The PDK used here is ASAP7 with modified .lib files: the timing, capacitance and power values were changed, while the .lef, .gds and wire RC files are unchanged. All results below are for the modified .lib, and differ from what the original PDK gives.

[config.mk]
export PLATFORM = asap7
export DESIGN_NAME = simple_bus_rr_mem
export DESIGN_NICKNAME = d
export VERILOG_FILES = /design/src/rtl/simple_bus_rr_mem.sv
export SDC_FILE = /design/constraint.sdc
export NUM_CORES = 2
export LEC_CHECK = 0
export ABC_AREA = 1
export ABC_CLOCK_PERIOD_IN_PS = 660
export BUFFER_PORTS_ARGS = -buffer_cell BUFx2_ASAP7_75t_R
export CORE_MARGIN = 2
export CORE_UTILIZATION = 40
export CORNER = TC
export DETAILED_ROUTE_END_ITERATION = 10
export PLACE_DENSITY = 0.68
export SLEW_MARGIN = 40
export SYNTH_ARGS = -nofsm -noshare
export SYNTH_HDL_FRONTEND = slang
export SYNTH_SLANG_ARGS = --single-unit
export TC_NLDM_LIB_FILES = /design/modified/asap7sc7p5t_AO_RVT_TT_nldm_211120.lib /design/modified/asap7sc7p5t_INVBUF_RVT_TT_nldm_220122.lib /design/modified/asap7sc7p5t_OA_RVT_TT_nldm_211120.lib /design/modified/asap7sc7p5t_SIMPLE_RVT_TT_nldm_211120.lib /design/modified/asap7sc7p5t_SEQ_RVT_TT_nldm_220123.lib
[constraint.sdc]
# times in ps, capacitances in fF
create_clock -name clk -period 660 [get_ports clk]
set_input_delay 33 -clock clk [delete_from_list [all_inputs] [get_ports clk]]
set_output_delay 33 -clock clk [all_outputs]
set_load 5 [all_outputs]
[src/rtl/simple_bus_rr_mem.sv]
// Round-robin arbitrated simple_bus memory target with programmable wait states.
// Optional grant timeout: define SIMPLE_BUS_GNT_TIMEOUT_EN.
module simple_bus_rr_mem #(
   parameter int N_MST    = 2,
   parameter int ADDR_W   = 8,
   parameter int DATA_W   = 8,
   parameter int WAIT_CYC = 1,
   parameter int TIMEOUT  = 16
) (
   input  logic                     clk,
   input  logic                     rst_n,
   input  logic [N_MST-1:0]         req,
   input  logic [N_MST-1:0]         start,
   input  logic [2*N_MST-1:0]       mode,
   input  logic [ADDR_W*N_MST-1:0]  addr,
   input  logic [DATA_W*N_MST-1:0]  wdata,
   input  logic                     avail,
   output logic [N_MST-1:0]         gnt,
   output logic                     rdy,
   output logic [DATA_W-1:0]        rdata,
   output logic                     err,
   output logic [1:0]               dbg_state
);

   localparam int LW = (N_MST > 1) ? $clog2(N_MST) : 1;

   typedef enum logic [1:0] {IDLE, GRANT, BUSY, DONE} state_t;

   state_t              state, state_nx;
   logic [LW-1:0]       last, cur, pick;
   logic                found;
   logic [3:0]          wcnt;
   logic [1:0]          cap_mode;
   logic [ADDR_W-1:0]   cap_addr;
   logic                grant_go, capture, release_go, finish, tmo;
   logic                cur_req, cur_start;
   logic [1:0]          cur_mode;
   logic [ADDR_W-1:0]   cur_addr;
   logic [DATA_W-1:0]   cur_wdata;
   logic [DATA_W-1:0]   mem [2**ADDR_W];

   assign cur_req   = req[cur];
   assign cur_start = start[cur];
   assign cur_mode  = mode[2*cur +: 2];
   assign cur_addr  = addr[ADDR_W*cur +: ADDR_W];
   assign cur_wdata = wdata[DATA_W*cur +: DATA_W];
   assign dbg_state = state;

`ifdef SIMPLE_BUS_GNT_TIMEOUT_EN
   localparam int TW = $clog2(TIMEOUT + 1);
   logic [TW-1:0] tcnt;
   logic          tmo_hit;
   assign tmo_hit = (tcnt == TW'(TIMEOUT - 1));
`else
   logic unused_tmo;
   assign unused_tmo = (TIMEOUT == 0);
`endif

   // Search starts just after the last served master, wrapping around.
   always_comb begin
      pick  = '0;
      found = 1'b0;
      for (int k = 1; k <= N_MST; k++) begin
         if (!found && req[(int'(last) + k) % N_MST]) begin
            found = 1'b1;
            pick  = LW'((int'(last) + k) % N_MST);
         end
      end
   end

   always_comb begin
      state_nx   = state;
      grant_go   = 1'b0;
      capture    = 1'b0;
      release_go = 1'b0;
      finish     = 1'b0;
      tmo        = 1'b0;
      case (state)
         IDLE: if (avail && found) begin
            state_nx = GRANT;
            grant_go = 1'b1;
         end
         GRANT: begin
            if (cur_start) begin
               state_nx = BUSY;
               capture  = 1'b1;
            end else if (!cur_req) begin
               state_nx   = IDLE;
               release_go = 1'b1;
            end
`ifdef SIMPLE_BUS_GNT_TIMEOUT_EN
            else if (tmo_hit) begin
               state_nx   = IDLE;
               release_go = 1'b1;
               tmo        = 1'b1;
            end
`endif
         end
         BUSY: if (wcnt == 4'd0) begin
            state_nx = DONE;
            finish   = 1'b1;
         end
         DONE: begin
            state_nx   = IDLE;
            release_go = 1'b1;
         end
         default: state_nx = IDLE;
      endcase
   end

   always_ff @(posedge clk or negedge rst_n) begin
      if (!rst_n) state <= IDLE;
      else        state <= state_nx;
   end

   // rdy/err/rdata default low every cycle so they are single-cycle pulses.
   always_ff @(posedge clk or negedge rst_n) begin
      if (!rst_n) begin
         gnt      <= '0;
         rdy      <= 1'b0;
         err      <= 1'b0;
         rdata    <= '0;
         last     <= LW'(N_MST - 1);
         cur      <= '0;
         wcnt     <= '0;
         cap_mode <= '0;
         cap_addr <= '0;
      end else begin
         rdy   <= 1'b0;
         err   <= 1'b0;
         rdata <= '0;
         if (grant_go) begin
            gnt <= {{(N_MST-1){1'b0}}, 1'b1} << pick;
            cur <= pick;
         end
         if (release_go) begin
            gnt  <= '0;
            last <= cur;
         end
         if (tmo) err <= 1'b1;
         if (capture) begin
            cap_mode <= cur_mode;
            cap_addr <= cur_addr;
            wcnt     <= 4'(WAIT_CYC);
         end
         if (state == BUSY && wcnt != 4'd0) wcnt <= wcnt - 4'd1;
         if (finish) begin
            rdy   <= 1'b1;
            err   <= (cap_mode == 2'b11);
            rdata <= (cap_mode == 2'b01) ? mem[cap_addr] : '0;
         end
      end
   end

`ifdef SIMPLE_BUS_GNT_TIMEOUT_EN
   always_ff @(posedge clk or negedge rst_n) begin
      if (!rst_n)                          tcnt <= '0;
      else if (grant_go)                   tcnt <= '0;
      else if (state == GRANT && !tmo_hit) tcnt <= tcnt + TW'(1);
   end
`endif

   // Storage is deliberately unreset; the write commits at the capture edge.
   always_ff @(posedge clk) begin
      if (capture && cur_mode == 2'b10) mem[cur_addr] <= cur_wdata;
   end

endmodule

[asap7_excerpts/config.mk]
# Excerpt of asap7/config.mk
# A value set with ?= is a default, which the design's own settings replace.
export DONT_USE_CELLS          = *x1p*_ASAP7* *xp*_ASAP7*
export DONT_USE_CELLS          += SDF* ICG*
export PLACE_DENSITY ?= 0.60
export MIN_ROUTING_LAYER       ?= M2
export MIN_CLK_ROUTING_LAYER   ?= M4
export MAX_ROUTING_LAYER       ?= M7
[asap7_excerpts/tech.lef]
# Excerpt of asap7/lef/asap7_tech_1x_201209.lef
LAYER M1
  TYPE ROUTING ;
  DIRECTION VERTICAL ;
  PITCH 0.036 ;
  WIDTH 0.018 ;
END M1
LAYER M2
  TYPE ROUTING ;
  DIRECTION HORIZONTAL ;
  WIDTH 0.018 ;
  PITCH 0.045 0.036 ;
END M2
LAYER M3
  TYPE ROUTING ;
  DIRECTION VERTICAL ;
  PITCH 0.036 ;
  WIDTH 0.018 ;
END M3
LAYER M4
  TYPE ROUTING ;
  DIRECTION HORIZONTAL ;
  PITCH 0.048 ;
  WIDTH 0.024 ;
END M4
LAYER M5
  TYPE ROUTING ;
  DIRECTION VERTICAL ;
  PITCH 0.048 ;
  WIDTH 0.024 ;
END M5
LAYER M6
  TYPE ROUTING ;
  DIRECTION HORIZONTAL ;
  PITCH 0.064 ;
  WIDTH 0.032 ;
END M6
LAYER M7
  TYPE ROUTING ;
  DIRECTION VERTICAL ;
  PITCH 0.064 ;
  WIDTH 0.032 ;
  TYPE ROUTING ;
  DIRECTION VERTICAL ;
END M7
# Excerpt of asap7/lef/asap7sc7p5t_28_R_1x_220121a.lef
SITE asap7sc7p5t
  CLASS CORE ;
  SIZE 0.054 BY 0.270 ;
END asap7sc7p5t
[asap7_excerpts/setRC.tcl]
# Excerpt of asap7/setRC.tcl
# Resistance in kohm and capacitance in fF, per um of wire. Final timing uses extracted values instead.
set_layer_rc -layer M2 -resistance 4.62311E-02 -capacitance 1.84542E-01
set_layer_rc -layer M3 -resistance 3.63251E-02 -capacitance 1.53955E-01
set_layer_rc -layer M4 -resistance 2.03083E-02 -capacitance 1.89434E-01
set_layer_rc -layer M5 -resistance 1.93005E-02 -capacitance 1.71593E-01
set_layer_rc -layer M6 -resistance 1.18619E-02 -capacitance 1.76146E-01
set_layer_rc -layer M7 -resistance 1.25311E-02 -capacitance 1.47030E-01
set_wire_rc -signal -resistance 3.23151E-02 -capacitance 1.73323E-01
set_wire_rc -clock -resistance 5.13971E-02 -capacitance 1.44549E-01
[asap7_excerpts/modified/cells.lib]
/* modified .lib (not the original values) */
/* An excerpt, not the whole library; the values are the modified ones that the flow read. Cells:
   for some kinds of gate, the type with the most total area after synthesis. Some cells of the
   worst setup path after synthesis are included. Some of that path's arcs have their delay table,
   with only the index points near the path's slews and loads. Where several tables fit an arc's
   edges, the slowest sets its delay; tables that set no delay on this path are left out. The other
   tables are samples, cut to their first index points. All files have the units and conditions of
   the first. Other cells, attributes and tables are omitted. */
/* /design/modified/asap7sc7p5t_AO_RVT_TT_nldm_211120.lib (modified) */
library (asap7sc7p5t_AO_RVT_TT_nldm_211120) {
  delay_model : table_lookup;
  capacitive_load_unit (1,ff);
  leakage_power_unit : "1pW";
  time_unit : "1ps";
  voltage_unit : "1V";
  nom_voltage : 0.7;
  lu_table_template (delay_template_7x7_x1) {
    variable_1 : input_net_transition;
    variable_2 : total_output_net_capacitance;
  }
  cell (AO21x1_ASAP7_75t_R) {
    area : 0.08748;
    leakage_power () {
      value : 60.6665;
    }
    pin (Y) {
      direction : output;
      function : "(A1 * A2) + (B)";
      timing () {
        related_pin : "A1";
        timing_sense : positive_unate;
        timing_type : combinational;
        cell_rise (delay_template_7x7_x1) {
          index_1 ("5, 10, 20");
          index_2 ("1.44, 2.88");
          values ( \
            "16.7091, 21.6907", \
            "17.6359, 22.6129", \
            "19.3436, 24.3308" \
          );
        }
      }
    }
    pin (A1) {
      direction : input;
      capacitance : 0.594947;
    }
    pin (A2) {
      direction : input;
      capacitance : 0.609921;
    }
    pin (B) {
      direction : input;
      capacitance : 0.610689;
    }
  }
}
/* /design/modified/asap7sc7p5t_INVBUF_RVT_TT_nldm_220122.lib (modified) */
library (asap7sc7p5t_INVBUF_RVT_TT_nldm_211120) {
  lu_table_template (delay_template_7x7_x1) {
    variable_1 : input_net_transition;
    variable_2 : total_output_net_capacitance;
  }
  cell (BUFx2_ASAP7_75t_R) {
    area : 0.0729;
    leakage_power () {
      value : 60.0274;
    }
    pin (Y) {
      direction : output;
      function : "A";
    }
    pin (A) {
      direction : input;
      capacitance : 0.512908;
    }
  }
  cell (BUFx6f_ASAP7_75t_R) {
    area : 0.1458;
    pin (Y) {
      direction : output;
      function : "A";
      timing () {
        related_pin : "A";
        timing_sense : positive_unate;
        timing_type : combinational;
        cell_fall (delay_template_7x7_x1) {
          index_1 ("5, 10, 20");
          index_2 ("2.88, 5.76, 11.52");
          values ( \
            "16.8071, 19.1906, 23.1759", \
            "18.7469, 21.1324, 25.1258", \
            "22.536, 24.8876, 28.8815" \
          );
        }
      }
    }
    pin (A) {
      direction : input;
      capacitance : 1.15476;
    }
  }
  cell (INVx1_ASAP7_75t_R) {
    area : 0.04374;
    leakage_power () {
      value : 41.4386;
    }
    pin (Y) {
      direction : output;
      function : "!A";
    }
    pin (A) {
      direction : input;
      capacitance : 0.743914;
    }
  }
  cell (INVx3_ASAP7_75t_R) {
    area : 0.0729;
    pin (Y) {
      direction : output;
      function : "!A";
      timing () {
        related_pin : "A";
        timing_sense : negative_unate;
        timing_type : combinational;
        cell_rise (delay_template_7x7_x1) {
          index_1 ("10, 20, 40");
          index_2 ("2.88, 5.76");
          values ( \
            "9.30291, 13.0627", \
            "12.3609, 16.7491", \
            "16.7408, 22.7403" \
          );
        }
      }
    }
    pin (A) {
      direction : input;
      capacitance : 2.12023;
    }
  }
}
/* /design/modified/asap7sc7p5t_OA_RVT_TT_nldm_211120.lib (modified) */
library (asap7sc7p5t_OA_RVT_TT_nldm_211120) {
  lu_table_template (delay_template_7x7_x1) {
    variable_1 : input_net_transition;
    variable_2 : total_output_net_capacitance;
  }
  power_lut_template (power_template_7x7_x1) {
    variable_1 : input_transition_time;
    variable_2 : total_output_net_capacitance;
  }
  cell (OA21x2_ASAP7_75t_R) {
    area : 0.10206;
    leakage_power () {
      value : 133.367;
    }
    pin (Y) {
      direction : output;
      function : "(A1 * B) + (A2 * B)";
      timing () {
        related_pin : "B";
        timing_sense : positive_unate;
        timing_type : combinational;
        when : "(A1 * !A2)";
        cell_rise (delay_template_7x7_x1) {
          index_1 ("10, 20");
          index_2 ("1.44, 2.88, 5.76");
          values ( \
            "15.3722, 17.8351, 22.1184", \
            "16.9057, 19.3647, 23.6402" \
          );
        }
      }
      internal_power () {
        related_pin : "B";
        when : "(!A1 * A2)";
        rise_power (power_template_7x7_x1) {
          index_1 ("5, 10");
          index_2 ("1.44, 2.88, 5.76");
          values ( \
            "0.139022, 0.14574, 0.152556", \
            "0.136058, 0.142574, 0.149564" \
          );
        }
      }
    }
    pin (A1) {
      direction : input;
      capacitance : 0.52695;
    }
    pin (A2) {
      direction : input;
      capacitance : 0.555646;
    }
    pin (B) {
      direction : input;
      capacitance : 0.544021;
    }
  }
}
/* /design/modified/asap7sc7p5t_SIMPLE_RVT_TT_nldm_211120.lib (modified) */
library (asap7sc7p5t_SIMPLE_RVT_TT_nldm_211120) {
  lu_table_template (delay_template_7x7_x1) {
    variable_1 : input_net_transition;
    variable_2 : total_output_net_capacitance;
  }
  power_lut_template (power_template_7x7_x1) {
    variable_1 : input_transition_time;
    variable_2 : total_output_net_capacitance;
  }
  cell (AND2x2_ASAP7_75t_R) {
    area : 0.08748;
    leakage_power () {
      value : 106.348;
    }
    pin (Y) {
      direction : output;
      function : "(A * B)";
      timing () {
        related_pin : "A";
        timing_sense : positive_unate;
        timing_type : combinational;
        cell_rise (delay_template_7x7_x1) {
          index_1 ("5, 10");
          index_2 ("1.44, 2.88");
          values ( \
            "15.3048, 18.127", \
            "16.2589, 19.0726" \
          );
        }
      }
    }
    pin (A) {
      direction : input;
      capacitance : 0.43016;
    }
    pin (B) {
      direction : input;
      capacitance : 0.468427;
    }
  }
  cell (NAND2x1_ASAP7_75t_R) {
    area : 0.08748;
    leakage_power () {
      value : 58.3907;
    }
    pin (Y) {
      direction : output;
      function : "(!A) + (!B)";
      timing () {
        related_pin : "B";
        timing_sense : negative_unate;
        timing_type : combinational;
        cell_rise (delay_template_7x7_x1) {
          index_1 ("5, 10, 20");
          index_2 ("0.72, 1.44");
          values ( \
            "6.23006, 8.49712", \
            "7.51988, 9.74476", \
            "9.84822, 12.4171" \
          );
        }
      }
    }
    pin (A) {
      direction : input;
      capacitance : 1.13871;
    }
    pin (B) {
      direction : input;
      capacitance : 1.13888;
    }
  }
  cell (NOR2x1_ASAP7_75t_R) {
    area : 0.08748;
    leakage_power () {
      value : 69.7534;
    }
    pin (Y) {
      direction : output;
      function : "(!A * !B)";
      timing () {
        related_pin : "A";
        timing_sense : negative_unate;
        timing_type : combinational;
        cell_rise (delay_template_7x7_x1) {
          index_1 ("5, 10, 20");
          index_2 ("0.72, 1.44");
          values ( \
            "6.93212, 9.02769", \
            "8.05518, 10.1673", \
            "9.83828, 12.1885" \
          );
        }
      }
      internal_power () {
        related_pin : "B";
        rise_power (power_template_7x7_x1) {
          index_1 ("5, 10, 20");
          index_2 ("0.72, 1.44");
          values ( \
            "0.250889, 0.255806", \
            "0.242935, 0.250501", \
            "0.237474, 0.241505" \
          );
        }
      }
    }
    pin (A) {
      direction : input;
      capacitance : 0.951292;
    }
    pin (B) {
      direction : input;
      capacitance : 0.966321;
    }
  }
  cell (OR2x2_ASAP7_75t_R) {
    area : 0.08748;
    pin (Y) {
      direction : output;
      function : "(A) + (B)";
      timing () {
        related_pin : "B";
        timing_sense : positive_unate;
        timing_type : combinational;
        cell_fall (delay_template_7x7_x1) {
          index_1 ("10, 20, 40");
          index_2 ("1.44, 2.88");
          values ( \
            "14.4592, 16.5135", \
            "16.393, 18.4477", \
            "19.9597, 22.0451" \
          );
        }
      }
    }
    pin (A) {
      direction : input;
      capacitance : 0.471247;
    }
    pin (B) {
      direction : input;
      capacitance : 0.484311;
    }
  }
  cell (OR3x1_ASAP7_75t_R) {
    area : 0.08748;
    leakage_power () {
      value : 84.9564;
    }
    pin (Y) {
      direction : output;
      function : "(A) + (B) + (C)";
    }
    pin (A) {
      direction : input;
      capacitance : 0.550103;
    }
    pin (B) {
      direction : input;
      capacitance : 0.514348;
    }
    pin (C) {
      direction : input;
      capacitance : 0.514614;
    }
  }
  cell (TIEHIx1_ASAP7_75t_R) {
    area : 0.04374;
    leakage_power () {
      value : 0.464721;
    }
    pin (H) {
      direction : output;
      function : "1";
    }
  }
  cell (XOR2x2_ASAP7_75t_R) {
    area : 0.16038;
    leakage_power () {
      value : 165.114;
    }
    pin (Y) {
      direction : output;
      function : "(A * !B) + (!A * B)";
      timing () {
        related_pin : "A";
        timing_sense : positive_unate;
        timing_type : combinational;
        when : "!B";
        cell_rise (delay_template_7x7_x1) {
          index_1 ("5, 10");
          index_2 ("1.44, 2.88");
          values ( \
            "13.6624, 15.9795", \
            "14.3779, 16.6934" \
          );
        }
      }
    }
    pin (A) {
      direction : input;
      capacitance : 1.04975;
    }
    pin (B) {
      direction : input;
      capacitance : 1.10812;
    }
  }
}
/* /design/modified/asap7sc7p5t_SEQ_RVT_TT_nldm_220123.lib (modified) */
library (asap7sc7p5t_SEQ_RVT_TT_nldm_220123) {
  lu_table_template (delay_template_7x7) {
    variable_1 : input_net_transition;
    variable_2 : total_output_net_capacitance;
  }
  power_lut_template (passive_power_template_7x1) {
    variable_1 : input_transition_time;
  }
  cell (DFFASRHQNx1_ASAP7_75t_R) {
    area : 0.37908;
    pin (QN) {
      direction : output;
      function : "IQN";
      timing () {
        related_pin : "CLK";
        timing_sense : non_unate;
        timing_type : rising_edge;
        cell_fall (delay_template_7x7) {
          index_1 ("5, 10");
          index_2 ("2.88, 5.76");
          values ( \
            "61.1667, 73.3872", \
            "62.7403, 74.9608" \
          );
        }
      }
    }
    pin (CLK) {
      direction : input;
      capacitance : 0.407351;
    }
    pin (D) {
      direction : input;
      capacitance : 0.494278;
    }
    pin (RESETN) {
      direction : input;
      capacitance : 0.651015;
    }
    pin (SETN) {
      direction : input;
      capacitance : 0.949916;
    }
    ff (IQN,IQNN) {
      clear : "!SETN";
      clocked_on : "CLK";
      next_state : "!D";
      preset : "!RESETN";
    }
  }
  cell (DFFHQNx1_ASAP7_75t_R) {
    area : 0.2916;
    leakage_power () {
      value : 98.7869;
    }
    pin (QN) {
      direction : output;
      function : "IQN";
    }
    pin (CLK) {
      direction : input;
      capacitance : 0.417768;
      internal_power () {
        when : "(!D * !QN)";
        fall_power (passive_power_template_7x1) {
          index_1 ("5, 10");
          values ( \
            "0.728773, 0.724414" \
          );
        }
      }
    }
    pin (D) {
      direction : input;
      capacitance : 0.491763;
    }
    ff (IQN,IQNN) {
      clocked_on : "CLK";
      next_state : "!D";
    }
  }
}
The following results are with the modified .lib, not the original.
### The excerpt's cells in the synthesized netlist

Instances and area
* DFFHQNx1: count 2048, area 597.197 um^2
* NOR2x1: count 2299, area 201.117 um^2
* OA21x2: count 1476, area 150.641 um^2
* AO21x1: count 1632, area 142.767 um^2
* NAND2x1: count 860, area 75.233 um^2
* BUFx2: count 663, area 48.333 um^2
* BUFx6f: count 171, area 24.932 um^2
* INVx1: count 525, area 22.964 um^2
* OR3x1: count 174, area 15.222 um^2
* DFFASRHQNx1: count 30, area 11.372 um^2
* OR2x2: count 127, area 11.110 um^2
* AND2x2: count 67, area 5.861 um^2
* INVx3: count 3, area 0.219 um^2
* XOR2x2: count 1, area 0.160 um^2
* TIEHIx1: count 1, area 0.044 um^2
* other types (21): count 1776, area 219.181 um^2
* total: count 11853, area 1526.351 um^2

### Slew, load and delay along the worst setup path after synthesis

No wires, ideal clock.

* path type: reg2reg
* clock arrival at the launching flip-flop: 0.0 ps

Arcs
* DFFASRHQNx1: timing arc CLK->QN, edges rise->fall, input transition 0.0 ps, fanout 2, load 3.34 fF, arc delay 61.6 ps, output arrival 61.6 ps
* BUFx12f: timing arc A->Y, edges fall->fall, input transition 37.4 ps, fanout 10, load 9.42 fF, arc delay 30.1 ps, output arrival 91.6 ps
* INVx3: timing arc A->Y, edges fall->rise, input transition 12.5 ps, fanout 5, load 4.64 fF, arc delay 12.5 ps, output arrival 104.1 ps
* AO21x1: timing arc A1->Y, edges rise->rise, input transition 16.3 ps, fanout 2, load 1.66 fF, arc delay 19.5 ps, output arrival 123.6 ps
* NAND2x1: timing arc B->Y, edges rise->fall, input transition 15.7 ps, fanout 3, load 1.58 fF, arc delay 9.1 ps, output arrival 132.7 ps
* OR2x2: timing arc B->Y, edges fall->fall, input transition 11.0 ps, fanout 1, load 1.15 fF, arc delay 14.3 ps, output arrival 146.9 ps
* BUFx6f: timing arc A->Y, edges fall->fall, input transition 6.2 ps, fanout 8, load 4.39 fF, arc delay 18.5 ps, output arrival 165.4 ps
* OR3x1: timing arc A->Y, edges fall->fall, input transition 10.3 ps, fanout 1, load 2.25 fF, arc delay 20.3 ps, output arrival 185.7 ps
* BUFx12f: timing arc A->Y, edges fall->fall, input transition 13.2 ps, fanout 10, load 15.68 fF, arc delay 24.4 ps, output arrival 210.1 ps
* BUFx12f: timing arc A->Y, edges fall->fall, input transition 15.8 ps, fanout 10, load 5.48 fF, arc delay 21.2 ps, output arrival 231.4 ps
* OR3x1: timing arc A->Y, edges fall->fall, input transition 9.0 ps, fanout 1, load 1.15 fF, arc delay 17.2 ps, output arrival 248.6 ps
* BUFx6f: timing arc A->Y, edges fall->fall, input transition 9.1 ps, fanout 7, load 9.08 fF, arc delay 23.1 ps, output arrival 271.7 ps
* BUFx12f: timing arc A->Y, edges fall->fall, input transition 15.9 ps, fanout 10, load 6.69 fF, arc delay 21.8 ps, output arrival 293.5 ps
* NAND2x1: timing arc B->Y, edges fall->rise, input transition 9.8 ps, fanout 1, load 0.54 fF, arc delay 6.9 ps, output arrival 300.4 ps
* OA21x2: timing arc B->Y, edges rise->rise, input transition 11.9 ps, fanout 1, load 0.49 fF, arc delay 14.0 ps, output arrival 314.4 ps

* data arrival time: 314.4 ps
* required time: 648.6 ps
* path slack: 334.2 ps

The following results are with the modified .lib, not the original.
==> results.py <==
metrics = {
    "power": {
        "ir_drop_mv": 4.61,
        "power_density_nw_per_um2": 9790,
        "p_leak_uw": 0.868,
    },
    "synth": {
        "synthTopCellsByArea": "DFFHQNx1 39%, NOR2x1 13%, OA21x2 9.9%",
        "synth_top_cell_area_share_pct": 39.1,
        "syn-instance-count": 11900,
        "yosysTopAreaCell": "DFFHQNx1",
        "synth_comb_area_leader": "compound AO/OA/AOI/OAI gates",
        "synth_compound_area_share_pct": 29.7,
        "yosys.area_share.simple_pct": 21.3,
        "yosysUniqueCellTypes": 36,
        "synth_xor_area_share_pct": 0.0105,
        "yosys_warnings": 1,
        "yosys.area_share.adder_pct": 0,
        "netlist_area_um2": 1530,
        "ys_ff_latch": 2078,
        "synth_seq_area_share_pct": 39.9,
        "postSynthAreaPerCell_um2": 0.129,
    },
    "critical_path": {
        "crit_path_start": "cur",
        "r2r_cells": 13,
        "cp-start-kind": "register",
        "cp.arrival_ps": 639,
        "critPathKind": "register to register",
        "cp_max_fo": 34,
        "end_kind": "register",
        "r2r_start": "cur",
        "cp.required_ps": 762,
    },
    "route": {
        "ant_nets": 0,
        "drt-total-wl_um": 36300,
        "route.detailed.drc": 0,
        "dr.pass1.iters": 4,
        "wl_m2_um": 14600,
        "viasPerCell": 8.32,
        "drt_iter0_markers": 1818,
        "wl_m3_um": 17500,
        "m4_length_um": 3550,
        "dr_total_vias": 100000,
        "wl_per_cell_um": 3.01,
    },
    "worst_hold_path": {
        "hold_class": "input pin to register",
        "holdCritStartpoint": "wdata[10]",
        "min_path_cells": 7,
    },
    "sta": {
        "fin_crit_sh_pct": 81.5,
        "slew_headroom_pct": -1.45,
        "setup_violations": 0,
        "max_clock_freq_mhz": 1860,
        "grt_setup_unrepaired": "no",
        "finalClockSkew_ps": 16.7,
        "setup_tns_ps": 0,
        "drv_slew": 13,
        "post-route-min-period_ps": 538,
        "worstMarginPinSlew_ps": 325,
        "hold_violations": 0,
    },
    "placed_design": {
        "place_congestion": 0.568,
        "io_buffers": 56,
        "dp.cells": 11700,
        "dpl_cell_area_um2": 1470,
        "dp_hpwl_um": 21700,
    },
    "clocking": {
        "postCtsHoldBufs": 131,
        "clockBufferDepth": 3,
        "cts_setup_buffers": 0,
        "htreeDepth": 3,
        "clk_pin_slew_ps": 17,
        "cts_sinks": 2078,
        "root_buffer": "BUFx16f",
        "clock_latency_ps": 127,
        "cts_tree": "built",
        "ctsResizeCount": 0,
        "numCtsBuffers": 109,
    },
    "die": {
        "die_height_um": 65.8,
        "dieArea_um2": 4330,
        "start_util_pct": 40.2,
        "io_pins": 57,
        "dieWidth_um": 65.8,
        "num_rows": 228,
        "fp.coreArea_um2": 3800,
    },
    "global_route": {
        "grt.overflow.total": 0,
        "grt_use_total_pct": 9.66,
        "grt_pass1_wl_um": 52300,
        "grt_max_degree": 130,
        "grt_pass1_vias": 83700,
    },
    "cells_and_area": {
        "final_area_um2": 1550,
        "diodes": 0,
        "multi_input_comb_area_um2": 778,
        "final_common_cell": "NOR2x1",
        "final_cells": 12000,
        "seq_area_um2": 609,
        "syn_to_final_growth_pct": 1.52,
        "fillers": 17600,
        "final_cell_mix": "2299 x NOR2x1, 2048 x DFFHQNx1, 1632 x AO21x1",
        "drive_gt1_share_pct": 22.0,
        "nNetsFinal": 11300,
    },
    "job": {
        "maxCapViolations": 0,
    },
    "outcome": {
        "violations": "slew limit",
        "outcome": "finished, violations left",
    },
}
-- layer usage --
metal	track usage [%]	up-vias	part of all wire, %
M3	19.7	5537	48
M1	-	37600	-
M6	0	0	0.014
M4	1.71	368	9.8
M7	0	-	0
M2	24.2	56800	40
M5	1.11	8	1.6
-- through the flow --
step | hold WS [ps] | total power [uW] | worst slack, ps | util, %
after CTS | 0.483 | 15000 | 140 | 40.5
after floorplan | 8.73 | 10700 | 334 | -
after detailed placement | 48.5 | 11800 | 198 | 38.6
after global routing | 4.52 | 15500 | 124 | 40.8
final | 17.5 | 15200 | 122 | 40.8
after global placement | 48.0 | 11800 | 144 | 38.4
-- path summary, 6_finish.rpt --
path,slack [ps],to
min,18,mem[24][2]
min reg2reg,47,wcnt[2]
max reg2reg,122,mem[232][2]
max in group asynchronous,522,rdata[7]
min in group asynchronous,49,cap_addr[6]
max,122,mem[232][2]
-- flip-flops by register name (all words and copies together), names as in the netlist --
name       flops
cap_addr       8
cap_mode       2
cur            1
dbg_state      2
err            1
gnt            2
last           1
mem         2048
rdata          8
rdy            1
wcnt           4
-- synth_stat cells (all sizes together) --
master     number
NOR2         2389
DFFHQN       2048
AO21         1634
OA21         1476
BUF          1142
OAI21        1097
NAND2         867
INV           537
OR3           174
OR2           127
AOI21         105
OA211          75
AND2           69
AOI211         52
DFFASRHQN      30
AND3           11
NOR3            7
OA22            6
OAI22           2
AOI221          1
AOI22           1
OR4             1
TIEHI           1
XOR2            1
-- cells by family after synthesis --
group / after synthesis
xor gates and xnor gates: 1
other: 1
buffers and inverters: 1679
DFF: 2078
and+or+nand+nor: 3645
AOI/OAI and AO/OA: 4449
-- critical path: stages, from the launching register on --
cell and delay (ps):
DFFASRHQNx1 71, BUFx6f 32, BUFx6f 34, NOR2x1 9
BUFx2 19, AOI21x1 18, BUFx2 39, INVx2 18
NAND2x1 10, OR3x1 55, BUFx6f 51, OR3x1 62
NAND2x1 18, OA21x2 16
-- power breakdown --
group | leakage [uW] | total (uW) | switching (uW) | internal, uW
Combinational | 0.634 | 6650 | 4220 | 2430
Clock | 0.0437 | 3240 | 1270 | 1970
Sequential | 0.190 | 5280 | 143 | 5140
-- layout make-up --
class / count / share of cell area (%)
multi-input cells: 8095 / 50.2
flip-flops and latches: 2078 / 39.3
clock buffers: 167 / 3.74
repair buffers: 419 / 3.54
inverters: 537 / 1.56
well taps: 686 / 1.29
clock inverters: 34 / 0.270
tie cells: 30 / 0.0847
No activity file was read; power rests on OpenSTA's default activity.
